File: src/rtl/output_port_arbiter_if.sv
// Output-port arbiter bus: input-buffer front flits in, forwarded flit out.
// Carries no state itself; timing is set by output_port_arbiter.
// Backpressure comes from down_on_i; read_o pops the granted buffer.
interface output_port_arbiter_if #(
    parameter int N_PORTS = 5,
    parameter int FLIT_W  = 32
);
    localparam int OW = (N_PORTS > 1) ? $clog2(N_PORTS) : 1;

    logic [N_PORTS-1:0]        buf_empty_i;
    logic [N_PORTS*FLIT_W-1:0] flit_i;
    logic                      down_on_i;
    logic [N_PORTS-1:0]        read_o;
    logic [FLIT_W-1:0]         flit_o;
    logic                      flit_valid_o;
    logic [OW-1:0]             owner_o;
    logic                      busy_o;
    logic                      err_o;

    // Environment side: drives buffer state and downstream on/off.
    modport master (
        output buf_empty_i, flit_i, down_on_i,
        input  read_o, flit_o, flit_valid_o, owner_o, busy_o, err_o
    );

    // Arbiter side.
    modport slave (
        input  buf_empty_i, flit_i, down_on_i,
        output read_o, flit_o, flit_valid_o, owner_o, busy_o, err_o
    );
endinterface

File: src/rtl/output_port_arbiter.sv
// Round-robin wormhole arbiter granting one output port to N input buffers.
// Latency: read_o combinational, forwarded flit registered one cycle later.
// Backpressure: down_on_i=0 freezes grants and state; owner keeps the port.
module output_port_arbiter #(
    parameter int N_PORTS = 5,
    parameter int FLIT_W  = 32
) (
    input  logic                 clk,
    input  logic                 rst,
    output_port_arbiter_if.slave port_if
);
    localparam int PW = (N_PORTS > 1) ? $clog2(N_PORTS) : 1;
    localparam int SW = PW + 1;

    localparam logic [1:0] T_HEAD = 2'b00;
    localparam logic [1:0] T_BODY = 2'b01;
    localparam logic [1:0] T_TAIL = 2'b10;
    localparam logic [1:0] T_HT   = 2'b11;

    typedef enum logic {IDLE, LOCKED} state_t;

    state_t              state;
    logic [PW-1:0]       rr_ptr;
    logic [PW-1:0]       owner;
    logic                busy;
    logic                err;
    logic [FLIT_W-1:0]   flit_out;
    logic                flit_valid;

    logic [FLIT_W-1:0]   flits [N_PORTS];
    logic [1:0]          ftype [N_PORTS];
    logic [N_PORTS-1:0]  eligible;
    logic [N_PORTS-1:0]  stray;
    logic                found;
    logic [PW-1:0]       winner;
    logic [SW-1:0]       sum;
    logic [N_PORTS-1:0]  grant;
    logic [FLIT_W-1:0]   sel_flit;
    logic [1:0]          sel_type;

    // Split the flat flit bus and classify each buffer's front flit.
    always_comb begin
        for (int k = 0; k < N_PORTS; k++) begin
            flits[k]    = port_if.flit_i[k*FLIT_W +: FLIT_W];
            ftype[k]    = flits[k][FLIT_W-1:FLIT_W-2];
            eligible[k] = !port_if.buf_empty_i[k] && (ftype[k] == T_HEAD || ftype[k] == T_HT);
            stray[k]    = !port_if.buf_empty_i[k] && (ftype[k] == T_BODY || ftype[k] == T_TAIL);
        end
    end

    // First eligible port scanning from rr_ptr, wrapping modulo N_PORTS.
    always_comb begin
        found  = 1'b0;
        winner = '0;
        sum    = '0;
        for (int i = 0; i < N_PORTS; i++) begin
            sum = {1'b0, rr_ptr} + SW'(i);
            if (sum >= SW'(N_PORTS)) begin
                sum = sum - SW'(N_PORTS);
            end
            if (!found && eligible[sum[PW-1:0]]) begin
                found  = 1'b1;
                winner = sum[PW-1:0];
            end
        end
    end

    // Grant: new winner when idle, only the owner when locked, nothing in reset.
    always_comb begin
        grant    = '0;
        sel_flit = '0;
        if (!rst && port_if.down_on_i) begin
            if (state == IDLE) begin
                if (found) begin
                    grant[winner] = 1'b1;
                    sel_flit      = flits[winner];
                end
            end else begin
                if (!port_if.buf_empty_i[owner]) begin
                    grant[owner] = 1'b1;
                    sel_flit     = flits[owner];
                end
            end
        end
        sel_type = sel_flit[FLIT_W-1:FLIT_W-2];
    end

    // Packet-lock FSM with registered forwarding path and sticky error.
    always_ff @(posedge clk) begin
        if (rst) begin
            state      <= IDLE;
            rr_ptr     <= '0;
            owner      <= '0;
            busy       <= 1'b0;
            err        <= 1'b0;
            flit_out   <= '0;
            flit_valid <= 1'b0;
        end else begin
            flit_valid <= |grant;
            if (|grant) begin
                flit_out <= sel_flit;
            end
            if (port_if.down_on_i) begin
                case (state)
                    IDLE: begin
                        // A body/tail at a buffer front with no open packet is orphaned.
                        if (|stray) begin
                            err <= 1'b1;
                        end
                        if (found) begin
                            rr_ptr <= (winner == PW'(N_PORTS - 1)) ? '0 : winner + 1'b1;
                            if (sel_type == T_HEAD) begin
                                state <= LOCKED;
                                owner <= winner;
                                busy  <= 1'b1;
                            end
                        end
                    end
                    LOCKED: begin
                        if (!port_if.buf_empty_i[owner]) begin
                            if (sel_type == T_TAIL) begin
                                state <= IDLE;
                                busy  <= 1'b0;
                            end else if (sel_type != T_BODY) begin
                                // Stray head inside a packet: flag it but keep the lock.
                                err <= 1'b1;
                            end
                        end
                    end
                endcase
            end
        end
    end

    assign port_if.read_o       = grant;
    assign port_if.flit_o       = flit_out;
    assign port_if.flit_valid_o = flit_valid;
    assign port_if.owner_o      = owner;
    assign port_if.busy_o       = busy;
    assign port_if.err_o        = err;

endmodule
File: src/flat_wrapper.sv
// flat-port wrapper written by rule: the top's interface ports become plain ports
module output_port_arbiter_flat 
#(
    parameter int N_PORTS = 5,
    parameter int FLIT_W  = 32
)
  (clk, rst, port_if_buf_empty_i, port_if_flit_i, port_if_down_on_i, port_if_read_o, port_if_flit_o, port_if_flit_valid_o, port_if_owner_o, port_if_busy_o, port_if_err_o);
  output_port_arbiter_if #(.N_PORTS(N_PORTS), .FLIT_W(FLIT_W)) port_if_i ();
  input  logic clk;
  input  logic rst;
  input wire logic [$bits(port_if_i.buf_empty_i)-1:0] port_if_buf_empty_i;
  input wire logic [$bits(port_if_i.flit_i)-1:0] port_if_flit_i;
  input wire logic [$bits(port_if_i.down_on_i)-1:0] port_if_down_on_i;
  output wire logic [$bits(port_if_i.read_o)-1:0] port_if_read_o;
  output wire logic [$bits(port_if_i.flit_o)-1:0] port_if_flit_o;
  output wire logic [$bits(port_if_i.flit_valid_o)-1:0] port_if_flit_valid_o;
  output wire logic [$bits(port_if_i.owner_o)-1:0] port_if_owner_o;
  output wire logic [$bits(port_if_i.busy_o)-1:0] port_if_busy_o;
  output wire logic [$bits(port_if_i.err_o)-1:0] port_if_err_o;
  assign port_if_i.buf_empty_i = port_if_buf_empty_i;
  assign port_if_i.flit_i = port_if_flit_i;
  assign port_if_i.down_on_i = port_if_down_on_i;
  assign port_if_read_o = port_if_i.read_o;
  assign port_if_flit_o = port_if_i.flit_o;
  assign port_if_flit_valid_o = port_if_i.flit_valid_o;
  assign port_if_owner_o = port_if_i.owner_o;
  assign port_if_busy_o = port_if_i.busy_o;
  assign port_if_err_o = port_if_i.err_o;
  output_port_arbiter #(.N_PORTS(N_PORTS), .FLIT_W(FLIT_W)) u_core (.clk(clk), .rst(rst), .port_if(port_if_i));
endmodule
File: config.mk
export PLATFORM = asap7
export DESIGN_NAME = output_port_arbiter_flat
export DESIGN_NICKNAME = d
export VERILOG_FILES = /design/src/rtl/output_port_arbiter_if.sv /design/src/rtl/output_port_arbiter.sv /design/src/flat_wrapper.sv
export SDC_FILE = /design/constraint.sdc
export NUM_CORES = 1
export LEC_CHECK = 0
export ABC_CLOCK_PERIOD_IN_PS = 710
export BUFFER_PORTS_ARGS = -buffer_cell BUFx4_ASAP7_75t_R
export CORE_ASPECT_RATIO = 0.8
export CORE_UTILIZATION = 59
export CORNER = TC
export CTS_BUF_LIST = BUFx8_ASAP7_75t_R
export DETAILED_ROUTE_END_ITERATION = 8
export PLACE_DENSITY_LB_ADDON = 0.12
export RECOVER_POWER = 50
export SLEW_MARGIN = 20
export SYNTH_ARGS = -nofsm -noshare
export SYNTH_HDL_FRONTEND = slang
export SYNTH_SLANG_ARGS = --single-unit
File: constraint.sdc
# times in ps, capacitances in fF
create_clock -name clk -period 710 [get_ports clk]
set_input_delay 106.5 -clock clk [delete_from_list [all_inputs] [get_ports clk]]
set_output_delay 106.5 -clock clk [all_outputs]
set_load 0.5 [all_outputs]
File: asap7_excerpts/config.mk
# From asap7/config.mk (excerpt)
# The design's config.mk overrides what is set with ?=.
export DONT_USE_CELLS          = *x1p*_ASAP7* *xp*_ASAP7*
export DONT_USE_CELLS          += SDF* ICG*
export IO_PLACER_H             ?= M4
export IO_PLACER_V             ?= M5
export MIN_ROUTING_LAYER       ?= M2
export MIN_CLK_ROUTING_LAYER   ?= M4
export MAX_ROUTING_LAYER       ?= M7
File: asap7_excerpts/tech.lef
# From asap7/lef/asap7_tech_1x_201209.lef (excerpt)
LAYER M2
  TYPE ROUTING ;
  DIRECTION HORIZONTAL ;
  WIDTH 0.018 ;
  PITCH 0.045 0.036 ;
END M2
LAYER M3
  TYPE ROUTING ;
  DIRECTION VERTICAL ;
  PITCH 0.036 ;
  WIDTH 0.018 ;
END M3
LAYER M4
  TYPE ROUTING ;
  DIRECTION HORIZONTAL ;
  PITCH 0.048 ;
  WIDTH 0.024 ;
END M4
LAYER M5
  TYPE ROUTING ;
  DIRECTION VERTICAL ;
  PITCH 0.048 ;
  WIDTH 0.024 ;
END M5
LAYER M6
  TYPE ROUTING ;
  DIRECTION HORIZONTAL ;
  PITCH 0.064 ;
  WIDTH 0.032 ;
END M6
LAYER M7
  TYPE ROUTING ;
  DIRECTION VERTICAL ;
  PITCH 0.064 ;
  WIDTH 0.032 ;
  TYPE ROUTING ;
  DIRECTION VERTICAL ;
END M7
# From asap7/lef/asap7sc7p5t_28_R_1x_220121a.lef (excerpt)
SITE asap7sc7p5t
  CLASS CORE ;
  SIZE 0.054 BY 0.270 ;
END asap7sc7p5t
File: asap7_excerpts/setRC.tcl
# From asap7/setRC.tcl (excerpt)
# Resistance in kohm and capacitance in fF, per um of wire. Final timing uses extracted values instead.
set_layer_rc -layer M2 -resistance 4.62311E-02 -capacitance 1.84542E-01
set_layer_rc -layer M3 -resistance 3.63251E-02 -capacitance 1.53955E-01
set_layer_rc -layer M4 -resistance 2.03083E-02 -capacitance 1.89434E-01
set_layer_rc -layer M5 -resistance 1.93005E-02 -capacitance 1.71593E-01
set_layer_rc -layer M6 -resistance 1.18619E-02 -capacitance 1.76146E-01
set_layer_rc -layer M7 -resistance 1.25311E-02 -capacitance 1.47030E-01
set_wire_rc -signal -resistance 3.23151E-02 -capacitance 1.73323E-01
set_wire_rc -clock -resistance 5.13971E-02 -capacitance 1.44549E-01
File: asap7_excerpts/cells.lib
/* Parts of the Liberty data used for synthesis and timing (excerpt, values as in the source).
   Cells: for some kinds of gate, the type with the most total area after synthesis of run 1. Some
   cells of the worst setup path after synthesis of run 1 are included. Delay tables are given for
   some arcs of that path. Where several tables fit an arc's edges, the slowest sets its delay;
   tables that set no delay on this path are left out. Units and nominal conditions, the same in
   each file, are given once. Other cells, attributes and tables are omitted. */
/* asap7/lib/NLDM/asap7sc7p5t_AO_RVT_TT_nldm_211120.lib.gz */
library (asap7sc7p5t_AO_RVT_TT_nldm_211120) {
  delay_model : table_lookup;
  capacitive_load_unit (1,ff);
  leakage_power_unit : "1pW";
  time_unit : "1ps";
  voltage_unit : "1V";
  input_threshold_pct_fall : 50;
  input_threshold_pct_rise : 50;
  nom_temperature : 25;
  nom_voltage : 0.7;
  output_threshold_pct_fall : 50;
  output_threshold_pct_rise : 50;
  slew_lower_threshold_pct_fall : 10;
  slew_lower_threshold_pct_rise : 10;
  slew_upper_threshold_pct_fall : 90;
  slew_upper_threshold_pct_rise : 90;
  operating_conditions (PVT_0P7V_25C) {
    process : 1;
    temperature : 25;
    voltage : 0.7;
  }
  cell (AO21x1_ASAP7_75t_R) {
    area : 0.08748;
    leakage_power () {
      value : 121.333;
    }
    pin (Y) {
      direction : output;
      function : "(A1 * A2) + (B)";
      max_capacitance : 46.08;
    }
    pin (A1) {
      direction : input;
      capacitance : 0.556025;
    }
    pin (A2) {
      direction : input;
      capacitance : 0.57002;
    }
    pin (B) {
      direction : input;
      capacitance : 0.570737;
    }
  }
}
/* asap7/lib/NLDM/asap7sc7p5t_INVBUF_RVT_TT_nldm_220122.lib.gz */
library (asap7sc7p5t_INVBUF_RVT_TT_nldm_211120) {
  lu_table_template (delay_template_7x7_x1) {
    variable_1 : input_net_transition;
    variable_2 : total_output_net_capacitance;
  }
  cell (BUFx6f_ASAP7_75t_R) {
    area : 0.1458;
    pin (Y) {
      direction : output;
      function : "A";
      max_capacitance : 184.32;
      timing () {
        related_pin : "A";
        timing_sense : positive_unate;
        timing_type : combinational;
        cell_rise (delay_template_7x7_x1) {
          index_1 ("5, 10, 20, 40, 80, 160, 320");
          index_2 ("2.88, 5.76, 11.52, 23.04, 46.08, 92.16, 184.32");
          values ( \
            "14.6889, 17.1104, 21.3629, 29.3102, 44.8283, 75.684, 137.297", \
            "16.4199, 18.8364, 23.095, 31.0416, 46.5694, 77.4367, 139.047", \
            "19.7255, 22.1322, 26.3731, 34.3126, 49.7557, 80.5637, 142.182", \
            "24.7103, 27.1907, 31.4782, 39.4574, 54.9336, 85.8037, 147.427", \
            "31.5073, 34.1041, 38.4662, 46.4557, 61.9693, 92.7839, 154.335", \
            "40.4254, 43.3018, 47.886, 55.9021, 71.342, 102.21, 164.215", \
            "51.7087, 55.0676, 60.1395, 68.4044, 83.7605, 114.497, 176.085" \
          );
        }
      }
    }
    pin (A) {
      direction : input;
      capacitance : 1.20287;
    }
  }
}
/* asap7/lib/NLDM/asap7sc7p5t_OA_RVT_TT_nldm_211120.lib.gz */
library (asap7sc7p5t_OA_RVT_TT_nldm_211120) {
  lu_table_template (delay_template_7x7_x1) {
    variable_1 : input_net_transition;
    variable_2 : total_output_net_capacitance;
  }
  cell (OA33x2_ASAP7_75t_R) {
    area : 0.1458;
    pin (Y) {
      direction : output;
      function : "(A1 * B1) + (A1 * B2) + (A1 * B3) + (A2 * B1) + (A2 * B2) + (A2 * B3) + (A3 * B1) + (A3 * B2) + (A3 * B3)";
      max_capacitance : 92.16;
      timing () {
        related_pin : "A2";
        timing_sense : positive_unate;
        timing_type : combinational;
        when : "(!A1 * !A3 * B1 * B2 * B3)";
        cell_fall (delay_template_7x7_x1) {
          index_1 ("5, 10, 20, 40, 80, 160, 320");
          index_2 ("1.44, 2.88, 5.76, 11.52, 23.04, 46.08, 92.16");
          values ( \
            "40.2326, 44.528, 51.3124, 62.4928, 82.3664, 120.249, 195.179", \
            "41.4966, 45.7918, 52.548, 63.7311, 83.6097, 121.501, 196.525", \
            "43.9203, 48.2131, 55.0109, 66.2016, 86.0795, 123.992, 199.004", \
            "48.8616, 53.1376, 59.9187, 71.0988, 90.9885, 128.898, 203.902", \
            "57.9225, 62.3296, 69.1877, 80.4104, 100.375, 138.295, 213.32", \
            "72.0983, 76.6972, 83.8777, 95.1878, 115.322, 153.374, 228.674", \
            "93.0464, 98.1544, 105.794, 117.879, 138.369, 176.55, 251.724" \
          );
        }
      }
    }
    pin (A1) {
      direction : input;
      capacitance : 0.515753;
    }
    pin (A2) {
      direction : input;
      capacitance : 0.48583;
    }
    pin (A3) {
      direction : input;
      capacitance : 0.550441;
    }
    pin (B1) {
      direction : input;
      capacitance : 0.548862;
    }
    pin (B2) {
      direction : input;
      capacitance : 0.529477;
    }
    pin (B3) {
      direction : input;
      capacitance : 0.585068;
    }
  }
}
/* asap7/lib/NLDM/asap7sc7p5t_SEQ_RVT_TT_nldm_220123.lib */
library (asap7sc7p5t_SEQ_RVT_TT_nldm_220123) {
  cell (DFFHQNx1_ASAP7_75t_R) {
    area : 0.2916;
    leakage_power () {
      value : 229.737;
    }
    pin (QN) {
      direction : output;
      function : "IQN";
      max_capacitance : 46.08;
    }
    pin (CLK) {
      direction : input;
      capacitance : 0.474736;
    }
    pin (D) {
      direction : input;
      capacitance : 0.558822;
    }
    ff (IQN,IQNN) {
      clocked_on : "CLK";
      next_state : "!D";
    }
  }
}
/* asap7/lib/NLDM/asap7sc7p5t_SIMPLE_RVT_TT_nldm_211120.lib.gz */
library (asap7sc7p5t_SIMPLE_RVT_TT_nldm_211120) {
  lu_table_template (delay_template_7x7_x1) {
    variable_1 : input_net_transition;
    variable_2 : total_output_net_capacitance;
  }
  cell (AND2x2_ASAP7_75t_R) {
    area : 0.08748;
    leakage_power () {
      value : 149.786;
    }
    pin (Y) {
      direction : output;
      function : "(A * B)";
      max_capacitance : 92.16;
    }
    pin (A) {
      direction : input;
      capacitance : 0.483326;
    }
    pin (B) {
      direction : input;
      capacitance : 0.526322;
    }
  }
  cell (NAND3x1_ASAP7_75t_R) {
    area : 0.16038;
    pin (Y) {
      direction : output;
      function : "(!A) + (!B) + (!C)";
      max_capacitance : 46.08;
      timing () {
        related_pin : "C";
        timing_sense : negative_unate;
        timing_type : combinational;
        cell_rise (delay_template_7x7_x1) {
          index_1 ("5, 10, 20, 40, 80, 160, 320");
          index_2 ("0.72, 1.44, 2.88, 5.76, 11.52, 23.04, 46.08");
          values ( \
            "14.3308, 17.3499, 23.2327, 34.827, 57.7719, 103.452, 194.66", \
            "15.9856, 19.0814, 24.9986, 36.5961, 59.5413, 105.156, 196.358", \
            "19.6811, 22.6392, 28.6298, 40.2917, 63.1723, 108.762, 199.952", \
            "26.6235, 30.1082, 36.1532, 47.869, 70.7125, 116.105, 207.285", \
            "36.7988, 41.532, 49.5741, 63.0494, 86.2338, 131.619, 222.094", \
            "51.4997, 57.6009, 69.02, 86.9376, 115.85, 161.586, 252.405", \
            "73.8388, 82.1923, 96.8506, 121.216, 160.537, 220.187, 313.753" \
          );
        }
      }
    }
    pin (A) {
      direction : input;
      capacitance : 1.29358;
    }
    pin (B) {
      direction : input;
      capacitance : 1.26033;
    }
    pin (C) {
      direction : input;
      capacitance : 1.208;
    }
  }
}
## The excerpt's cells in the synthesized netlist of run 1

Cells by type:

| cell type | count | area of all instances (um2) |
|---|---|---|
| DFFHQNx1 | 42 | 12.247 |
| AND2x2 | 110 | 9.623 |
| AO21x1 | 108 | 9.448 |
| BUFx6f | 13 | 1.895 |
| OA33x2 | 5 | 0.729 |
| NAND3x1 | 1 | 0.160 |
| other types (39) | 549 | 58.830 |
| all cells | 828 | 92.933 |

## Worst setup path after synthesis of run 1, arc by arc

No wires, ideal clock.

| launch | value |
|---|---|
| kind | input -> output |
| input arrival | 106.5 ps |

Arcs:

| cell type | timing arc | edges | input slew (ps) | output load (fF) | cell delay (ps) | output arrival (ps) |
|---|---|---|---|---|---|---|
| XOR2x2 | B->Y | fall->fall | 0.0 | 3.20 | 29.3 | 135.8 |
| OR2x2 | B->Y | fall->fall | 17.8 | 1.49 | 26.7 | 162.5 |
| OA33x2 | A2->Y | fall->fall | 11.4 | 1.02 | 40.6 | 203.1 |
| OA211x2 | C->Y | fall->fall | 15.4 | 1.20 | 39.9 | 242.9 |
| BUFx6f | A->Y | fall->fall | 14.8 | 5.17 | 21.2 | 264.1 |
| OA211x2 | A1->Y | fall->fall | 10.6 | 1.20 | 32.4 | 296.5 |
| BUFx6f | A->Y | fall->fall | 14.8 | 7.91 | 23.0 | 319.5 |
| NAND3x1 | C->Y | fall->rise | 13.7 | 2.22 | 23.6 | 343.1 |
| OA21x2 | B->Y | rise->rise | 32.5 | 2.07 | 29.4 | 372.5 |
| BUFx6f | A->Y | rise->rise | 15.6 | 6.15 | 21.0 | 393.5 |
| BUFx2 | A->Y | rise->rise | 13.4 | 5.27 | 28.4 | 421.9 |
| AND2x2 | A->Y | rise->rise | 26.9 | 1.68 | 25.1 | 447.0 |
| AO21x1 | A2->Y | rise->rise | 13.1 | 0.50 | 18.2 | 465.2 |

| end of the path | value |
|---|---|
| arrival time | 465.2 ps |
| data required time | 603.5 ps |
| path slack | 138.3 ps |

==> out/results.txt, run 1 <==
#FFs+latches synth -> 42
Worst EP required -> 604 ps
sequential area share after synthesis -> 13.2%
Total Routed Length -> 2890 um
Adder-Cell Fraction of Synth Area -> 0%
dominant cell type by area after synthesis -> DFFHQNx1
max-slew violation count -> 0
Syn Inst Count -> 828
setup TNS -> 0 ps
Initial Util -> 60.0%
Rows -> 41
M3 Routed Length -> 1370 um
Syn Area/Cell -> 0.112 um2
Yosys top cell area share -> 13.2%
launching point of the worst reg2reg path -> u_core.rr_ptr[1]
Hold Path Class -> reg2reg
yosys synthesis warning count -> 1
Final setup viols -> 0
Arr. time, crit path -> 555 ps
Max FO, Critical Path -> 17
GRT Residual Overflow -> 0
first-pass GRT wire length -> 4410 um
max-cap viol count -> 0
Fill cells -> 846
register area -> 12.2 um2
synth cell count leaders -> AND2x2, AO21x1, OA211x2
Wirelength per Cell -> 2.70 um
cell with the most instances after synthesis -> AND2x2
Slew @ Worst Pin -> 158 ps
# DRC -> 0
antenna viol nets, final -> 0
CTS tree -> done
die area -> 212 um2
status -> finished clean
largest stage delay on the critical path -> 113 ps
RSZ-0062 raised after global routing -> no
Avg Vias per Cell -> 8.62
ys flop type -> DFFHQNx1
Core Footprint -> 155 um2
Slowest-stage cell, CP -> DFFHQNx1
Die Wd -> 16.0 um
area of the multi-input gates -> 70.7 um2
largest family of logic cells by synthesized area -> compound AO/OA/AOI/OAI gates
clk_skew -> 2.79 ps
Total GRT Usage -> 15.9%
drt initial violations -> 229
CTS sink count -> 42
synthesized cell area -> 92.9 um2
H-tree levels -> 2
WL M2 -> 915 um
pin count of the biggest net entering global routing -> 64
post-synthesis async set-or-reset flop share -> 0%
post-synthesis compound-gate area fraction -> 52.0%
CP startpoint -> u_core.rr_ptr[1]
Worst-Skew Late Latency -> 50 ps
# hold bufs at CTS -> 0
Worst Min Path Start -> u_core.port_if.busy_o
Max Fclk -> 1.51 GHz
Clock Pin Slew Worst Setup and Hold Paths -> 18 ps
clock buffer depth -> 2
uppermost routed layer -> M5
Vias -> 9237
RD Place Congestion -> 0.590
syn_nets -> 996
# diodes -> 0
area delta synth->final -> 21.4%
share of cells above drive strength 1 -> 60.7%
crit path cell chain -> INVx3, AO21x1, AO221x1, AO33x2, OA211x2, OA33x2, AO21x1, AND2x2, AO21x1, BUFx4
top cells by area, synth -> DFFHQNx1, AND2x2, AO21x1
Num CTS Buffers -> 5
final worst path period need -> 661 ps
Post-CTS Setup Inserts -> 0
crit end category -> primary output
Netlist cell types -> 45
Resized cells post-CTS -> 0
CTS root buf -> BUFx8
simple-gate share of the synthesized area -> 22.5%
Worst setup SP type -> register
final-report hold violation count -> 0
Bufs and invs on worst path -> 2
DPL Wire Length -> 2110 um
Die Span Y -> 13.2 um
WL M4 -> 476 um
Top cell by count, worst path -> AO21x1
# port buffers -> 210
slew margin rel. -> 50.5%
fin nets -> 1156
vias in the first global route -> 8753
crit-path leading delay family -> compound AO/OA/AOI/OAI gates
critical path class -> reg2out
DRT Pass-1 Iters -> 5
xor/xnor share of the synthesized area -> 1.55%
final worst-path cycle share -> 93.1%
Ports -> 211
==> layout by cell type (no fill, tap or decap), drive strengths merged, types with 4 or more instances in the layout <==
master,n
AO32,36
AND3,11
DFFHQN,42
OA211,75
AO22,33
OAI21,7
INV,63
XOR2,7
OR3,7
NOR2,13
BUF,240
OA33,5
NAND2,44
AOI21,9
AND2,110
AO221,4
OR2,36
OA31,34
AO21,110
AND4,4
OA21,71
AO211,5
==> state kept, by name (all words and copies together), names as in the netlist <==
name                         count
u_core.port_if.owner_o           3
u_core.port_if.flit_valid_o      1
u_core.rr_ptr                    3
u_core.port_if.busy_o            1
u_core.port_if.err_o             1
u_core.state                     1
u_core.port_if.flit_o           32
==> worst reg2reg max path, stage delays in order, from the launching register on <==
cell	delay, ps
DFFHQNx1	113
INVx3	44
OR3x1	44
OA211x2	42
OA33x2	48
OA211x2	60
NAND3x1	38
OA21x2	37
OA31x2	34
AND4x1	31
BUFx6f	44
AO21x1	61
OA211x2	26
==> path summary, 6_finish.rpt <==
| path | slack, ps | endpoint | cells past startpoint |
|---|---|---|---|
| worst max register to register | 76 | u_core.port_if.flit_o[14] | 12 |
| worst max-delay path | 49 | port_if_read_o[3] | 10 |
| worst min register to register | 56 | u_core.port_if.busy_o | 1 |
| worst min-delay path | 56 | u_core.port_if.busy_o | 1 |
==> logic make-up (layout without fill, tap and decap cells) <==
group,count (synthesis),count (layout)
and+or+nand+nor,233,233
DFF,42,42
xor gates and xnor gates,9,9
buffers and inverters,142,303
AOI/OAI and AO/OA,402,402
==> stage by stage <==
stage                     hold slack (ps)  setup WS [ps]  utilization, %  cells  cell area, um2
after floorplan                      51.5            138               -    828            92.9
after global routing                 59.4           41.7            72.9   1071             113
after global placement               56.6           91.9            72.1   1063             112
after CTS                            57.6           59.0            72.9   1071             113
final                                56.5           48.9            72.9   1071             113
after detailed placement             57.4           82.5            72.1   1063             112
==> per-layer routing <==
layer	vias up	GRT usage, %
M5	0	5.25
M1	3368	-
M6	0	0
M2	4717	35.4
M3	997	32.2
M7	-	0
M4	155	4.79
==> layout make-up <==
type / count / share of cell area, %
tap: 82 / 2.12
clock buffer: 6 / 0.930
clock inverter: 2 / 0.129
inverter: 61 / 2.42
sequential: 42 / 10.9
timing repair buffer: 234 / 20.9
multi-input combinational: 644 / 62.6
Power of run 1 is left out: the tool's default activity adds up to more than one toggle a clock period on the data nets, which glitch-free logic cannot reach.
==> inputs of run 2 (changes only) <==
--- a/config.mk
+++ b/config.mk
@@ -11,9 +11,9 @@
 export CORE_UTILIZATION = 59
 export CORNER = TC
 export CTS_BUF_LIST = BUFx8_ASAP7_75t_R
+export CTS_CLUSTER_DIAMETER = 15
 export DETAILED_ROUTE_END_ITERATION = 8
 export PLACE_DENSITY_LB_ADDON = 0.12
-export RECOVER_POWER = 50
 export SLEW_MARGIN = 20
 export SYNTH_ARGS = -nofsm -noshare
 export SYNTH_HDL_FRONTEND = slang
==> out/results.txt, run 2 (synthesis gave the netlist of run 1 again) <==
CTS tree -> done
Arr. time, crit path -> 555 ps
RSZ-0062 raised after global routing -> no
Fill cells -> 846
max-slew violation count -> 0
Slew @ Worst Pin -> 161 ps
# diodes -> 0
Resized cells post-CTS -> 0
# hold bufs at CTS -> 0
DRT Pass-1 Iters -> 4
Final setup viols -> 0
H-tree levels -> 2
WL M4 -> 481 um
final-report hold violation count -> 0
max reg flops -> 32
DPL Wire Length -> 2110 um
crit-path leading delay family -> compound AO/OA/AOI/OAI gates
Max Fclk -> 1.51 GHz
pin count of the biggest net entering global routing -> 64
most common cell after layout, fill and taps aside -> BUFx4
Critical Path Stages -> 10
largest stage delay on the critical path -> 111 ps
most frequent cells in the layout -> BUFx4, AND2x2, AO21x1
setup TNS -> 0 ps
Worst setup SP type -> register
worst r2r path cells -> 12
Worst EP required -> 604 ps
Ports -> 211
CTS sink count -> 42
register area -> 12.3 um2
die area -> 212 um2
Max FO, Critical Path -> 17
Avg Vias per Cell -> 8.65
Num CTS Buffers -> 5
# DRC -> 0
M3 Routed Length -> 1360 um
clk_skew -> 2.90 ps
GRT Residual Overflow -> 0
Worst-Skew Late Latency -> 50 ps
Wirelength per Cell -> 2.70 um
final worst-path cycle share -> 93.1%
CTS root buf -> BUFx8
crit end category -> primary output
max-cap viol count -> 0
Clock Pin Slew Worst Setup and Hold Paths -> 18 ps
Initial Util -> 60.0%
status -> finished clean
first-pass GRT wire length -> 4410 um
fin nets -> 1156
Total Routed Length -> 2890 um
vias in the first global route -> 8753
Top cell by count, worst path -> AO21x1
Core Footprint -> 155 um2
critical path class -> reg2out
slew margin rel. -> 49.7%
Vias -> 9268
Post-CTS Setup Inserts -> 0
Rows -> 41
crit path cell chain -> INVx3, AO21x1, AO221x1, AO33x2, OA211x2, OA33x2, AO21x1, AND2x2, AO21x1, BUFx4
area of the multi-input gates -> 70.7 um2
area delta synth->final -> 21.5%
drt initial violations -> 242
worst hold path depth -> 1
antenna viol nets, final -> 0
Die Wd -> 16.0 um
RD Place Congestion -> 0.590
# port buffers -> 210
Hold Path Class -> reg2reg
Slowest-stage cell, CP -> DFFHQNx1
clock buffer depth -> 2
final worst path period need -> 661 ps
Die Span Y -> 13.2 um
Total GRT Usage -> 15.9%
WL M2 -> 911 um
share of cells above drive strength 1 -> 60.8%
Bufs and invs on worst path -> 2
run 2: cell type report:
class | count | area share, %
sequential | 42 | 10.9
timing repair buffer | 234 | 20.9
tap | 82 | 2.12
clock buffer | 6 | 0.930
clock inverter | 2 | 0.129
inverter | 61 | 2.42
multi-input combinational | 644 | 62.6
run 2: metal layers:
layer	vias up	GRT usage, %	part of all wire, %
M7	-	0	0
M6	0	0	0
M5	0	5.25	4.9
M4	153	4.79	17
M3	989	32.2	47
M2	4758	35.4	32
M1	3368	-	-
run 2: worst paths after layout:
path | start | to | slack, ps
worst min register to register | u_core.port_if.busy_o | u_core.port_if.busy_o | 56
worst max-delay path | u_core.rr_ptr[1] | port_if_read_o[3] | 49
worst min-delay path | u_core.port_if.busy_o | u_core.port_if.busy_o | 56
worst max register to register | u_core.rr_ptr[1] | u_core.port_if.flit_o[14] | 77
run 2: metrics by stage:
step / instances / worst slack (ps) / hold WS (ps) / util (%) / area, um2
floorplan: 828 / 138 / 51.5 / - / 92.9
global placement: 1063 / 91.9 / 56.6 / 72.1 / 112
detailed placement: 1063 / 82.5 / 57.4 / 72.1 / 112
CTS: 1071 / 59.0 / 57.6 / 72.9 / 113
global route: 1071 / 41.7 / 59.4 / 72.9 / 113
finish: 1071 / 48.8 / 56.4 / 72.9 / 113
run 2: worst register-to-register path: stages (launching register included):
cell	delay [ps]
DFFHQNx1	111
INVx3	45
OR3x1	43
OA211x2	42
OA33x2	48
OA211x2	60
NAND3x1	38
OA21x2	37
OA31x2	34
AND4x1	31
BUFx6f	45
AO21x1	61
OA211x2	26
Power of run 2 is left out for the same reason.
==> inputs of run 3 (changes only) <==
--- a/config.mk
+++ b/config.mk
@@ -5,6 +5,7 @@
 export SDC_FILE = /design/constraint.sdc
 export NUM_CORES = 1
 export LEC_CHECK = 0
+export ABC_AREA = 1
 export ABC_CLOCK_PERIOD_IN_PS = 710
 export BUFFER_PORTS_ARGS = -buffer_cell BUFx4_ASAP7_75t_R
 export CORE_ASPECT_RATIO = 0.8
==> out/results.txt, run 3 <==
status -> finished clean
Fill cells -> 925
Initial Util -> 59.7%
Final setup viols -> 0
pin count of the biggest net entering global routing -> 38
final-report hold violation count -> 0
Num CTS Buffers -> 5
Syn Area/Cell -> 0.112 um2
RD Place Congestion -> 0.606
Die Wd -> 16.0 um
Post-CTS Setup Inserts -> 0
vias in the first global route -> 8011
most common cell after layout, fill and taps aside -> BUFx4
worst r2r dst -> u_core.port_if.flit_o[4]
final worst path period need -> 694 ps
synthesized cell area -> 92.0 um2
WL M4 -> 494 um
first-pass GRT wire length -> 4230 um
Worst EP required -> 604 ps
# port buffers -> 210
Worst-Skew Late Latency -> 49 ps
ys flop type -> DFFHQNx1
Worst Min Path Start -> u_core.port_if.err_o
drt initial violations -> 197
Syn Inst Count -> 819
Max Fclk -> 1.44 GHz
Avg Vias per Cell -> 8.25
max-cap viol count -> 0
CTS sink count -> 42
Wirelength per Cell -> 2.58 um
yosys synthesis warning count -> 1
final worst-path cycle share -> 97.7%
Yosys top cell area share -> 13.7%
H-tree levels -> 2
top cells by area, synth -> AOI21x1, DFFHQNx1, OAI21x1
Netlist cell types -> 33
area of the multi-input gates -> 70.0 um2
most frequent cells in the layout -> BUFx4, AOI21x1, INVx1
worst r2r path cells -> 18
DRT Pass-1 Iters -> 4
CTS tree -> done
crit-path leading delay family -> simple AND/OR/NAND/NOR gates
Total Routed Length -> 2780 um
Slowest-stage cell, CP -> DFFHQNx2
clk_skew -> 1.93 ps
launching point of the worst reg2reg path -> u_core.rr_ptr[0]
RSZ-0062 raised after global routing -> no
antenna viol nets, final -> 0
slew margin rel. -> 47.7%
syn_nets -> 987
register area -> 12.3 um2
synth cell count leaders -> AOI21x1, INVx1, OA21x2
Max FO, Critical Path -> 20
# diodes -> 0
setup TNS -> 0 ps
CP startpoint -> u_core.rr_ptr[0]
area delta synth->final -> 23.6%
Reg2Reg Setup Slack -> 60 ps
Vias -> 8900
share of cells above drive strength 1 -> 39.9%
crit path cell chain -> NAND2x2, NOR2x1, INVx1, NOR2x1, INVx1, AOI21x1, NAND3x1, NOR2x2, NAND2x2, NAND2x2, INVx3, NAND2x2, OR3x1, AOI21x1, BUFx4
largest stage delay on the critical path -> 83 ps
Ports -> 211
Hold Path Class -> reg2reg
die area -> 210 um2
cell with the most instances after synthesis -> AOI21x1
#FFs+latches synth -> 42
GRT Residual Overflow -> 0
# hold bufs at CTS -> 0
clock buffer depth -> 2
WL M2 -> 943 um
sequential area share after synthesis -> 13.3%
DPL Wire Length -> 2060 um
Worst setup SP type -> register
dominant cell type by area after synthesis -> AOI21x1
max reg flops -> 32
# DRC -> 0
critical path class -> reg2out
crit path capture -> port_if_read_o[0]
CTS root buf -> BUFx8
fin nets -> 1165
post-synthesis async set-or-reset flop share -> 0%
Total GRT Usage -> 15.6%
M3 Routed Length -> 1180 um
Die Span Y -> 13.2 um
Bufs and invs on worst path -> 4
crit end category -> primary output
Critical Path Stages -> 15
max-slew violation count -> 0
Clock Pin Slew Worst Setup and Hold Paths -> 16 ps
Core Footprint -> 154 um2
Arr. time, crit path -> 587 ps
Top cell by count, worst path -> NAND2x2
Slew @ Worst Pin -> 168 ps
Rows -> 41
## run 3: cell count changes after synthesis, moves of 35 or more
cell	delta
AOI21x1	+99
NAND3x1	+35
AND2x2	-80
OA211x2	-73
AO21x1	-65
OAI21x1	+73
## run 3: per-layer routing
metal / vias up / global-route usage [%] / part of all wire, %
M1: 3261 / - / -
M2: 4584 / 37.6 / 34
M3: 887 / 28.1 / 43
M4: 162 / 5.92 / 18
M5: 6 / 5.08 / 5.7
M6: 0 / 0 / 0.072
M7: - / 0 / 0
## run 3: cell type report
type	instances	area share, %
multi-input combinational	617	61.6
timing repair buffer	233	20.7
sequential	42	10.8
inverter	98	3.90
tap	82	2.10
clock buffer	6	0.923
clock inverter	1	0.0641
## run 3: stage by stage
stage          instances  instance area (um2)  setup WS (ps)  hold slack [ps]  utilization (%)
3_5_place_dp        1072                  113           54.6             53.7             73.0
6_report            1079                  114           16.3             53.2             73.8
5_1_grt             1079                  114           3.33             55.5             73.8
2_1_floorplan        819                 92.0            170             51.5                -
4_1_cts             1079                  114           12.0             53.8             73.7
3_3_place_gp        1072                  113           66.5             52.9             73.0
## run 3: how the worst min path moves through the flow
stage / end / slack, ps / cells past startpoint
final: u_core.port_if.err_o / 53 / 1
after detailed placement: u_core.port_if.err_o / 54 / 1
after global placement: u_core.port_if.busy_o / 53 / 1
after CTS: u_core.port_if.err_o / 54 / 1
after floorplan: u_core.port_if.busy_o / 51 / 1
after global routing: u_core.port_if.err_o / 55 / 1
## run 3: logic make-up after synthesis
| family | count (synthesis) | share of synthesized area (%) |
|---|---|---|
| AO/OA/AOI/OAI | 410 | 51.0 |
| XOR/XNOR | 12 | 2.09 |
| buffers and inverters | 160 | 10.6 |
| flip-flops | 42 | 13.3 |
| AND/OR/NAND/NOR | 195 | 23.0 |
## run 3: timing repair
item                       in CTS  in global routing
gates resized for setup         0                  2
hold endpoints to repair        0                  0
setup endpoints to repair       0                  1
Power of run 3 is left out for the same reason.
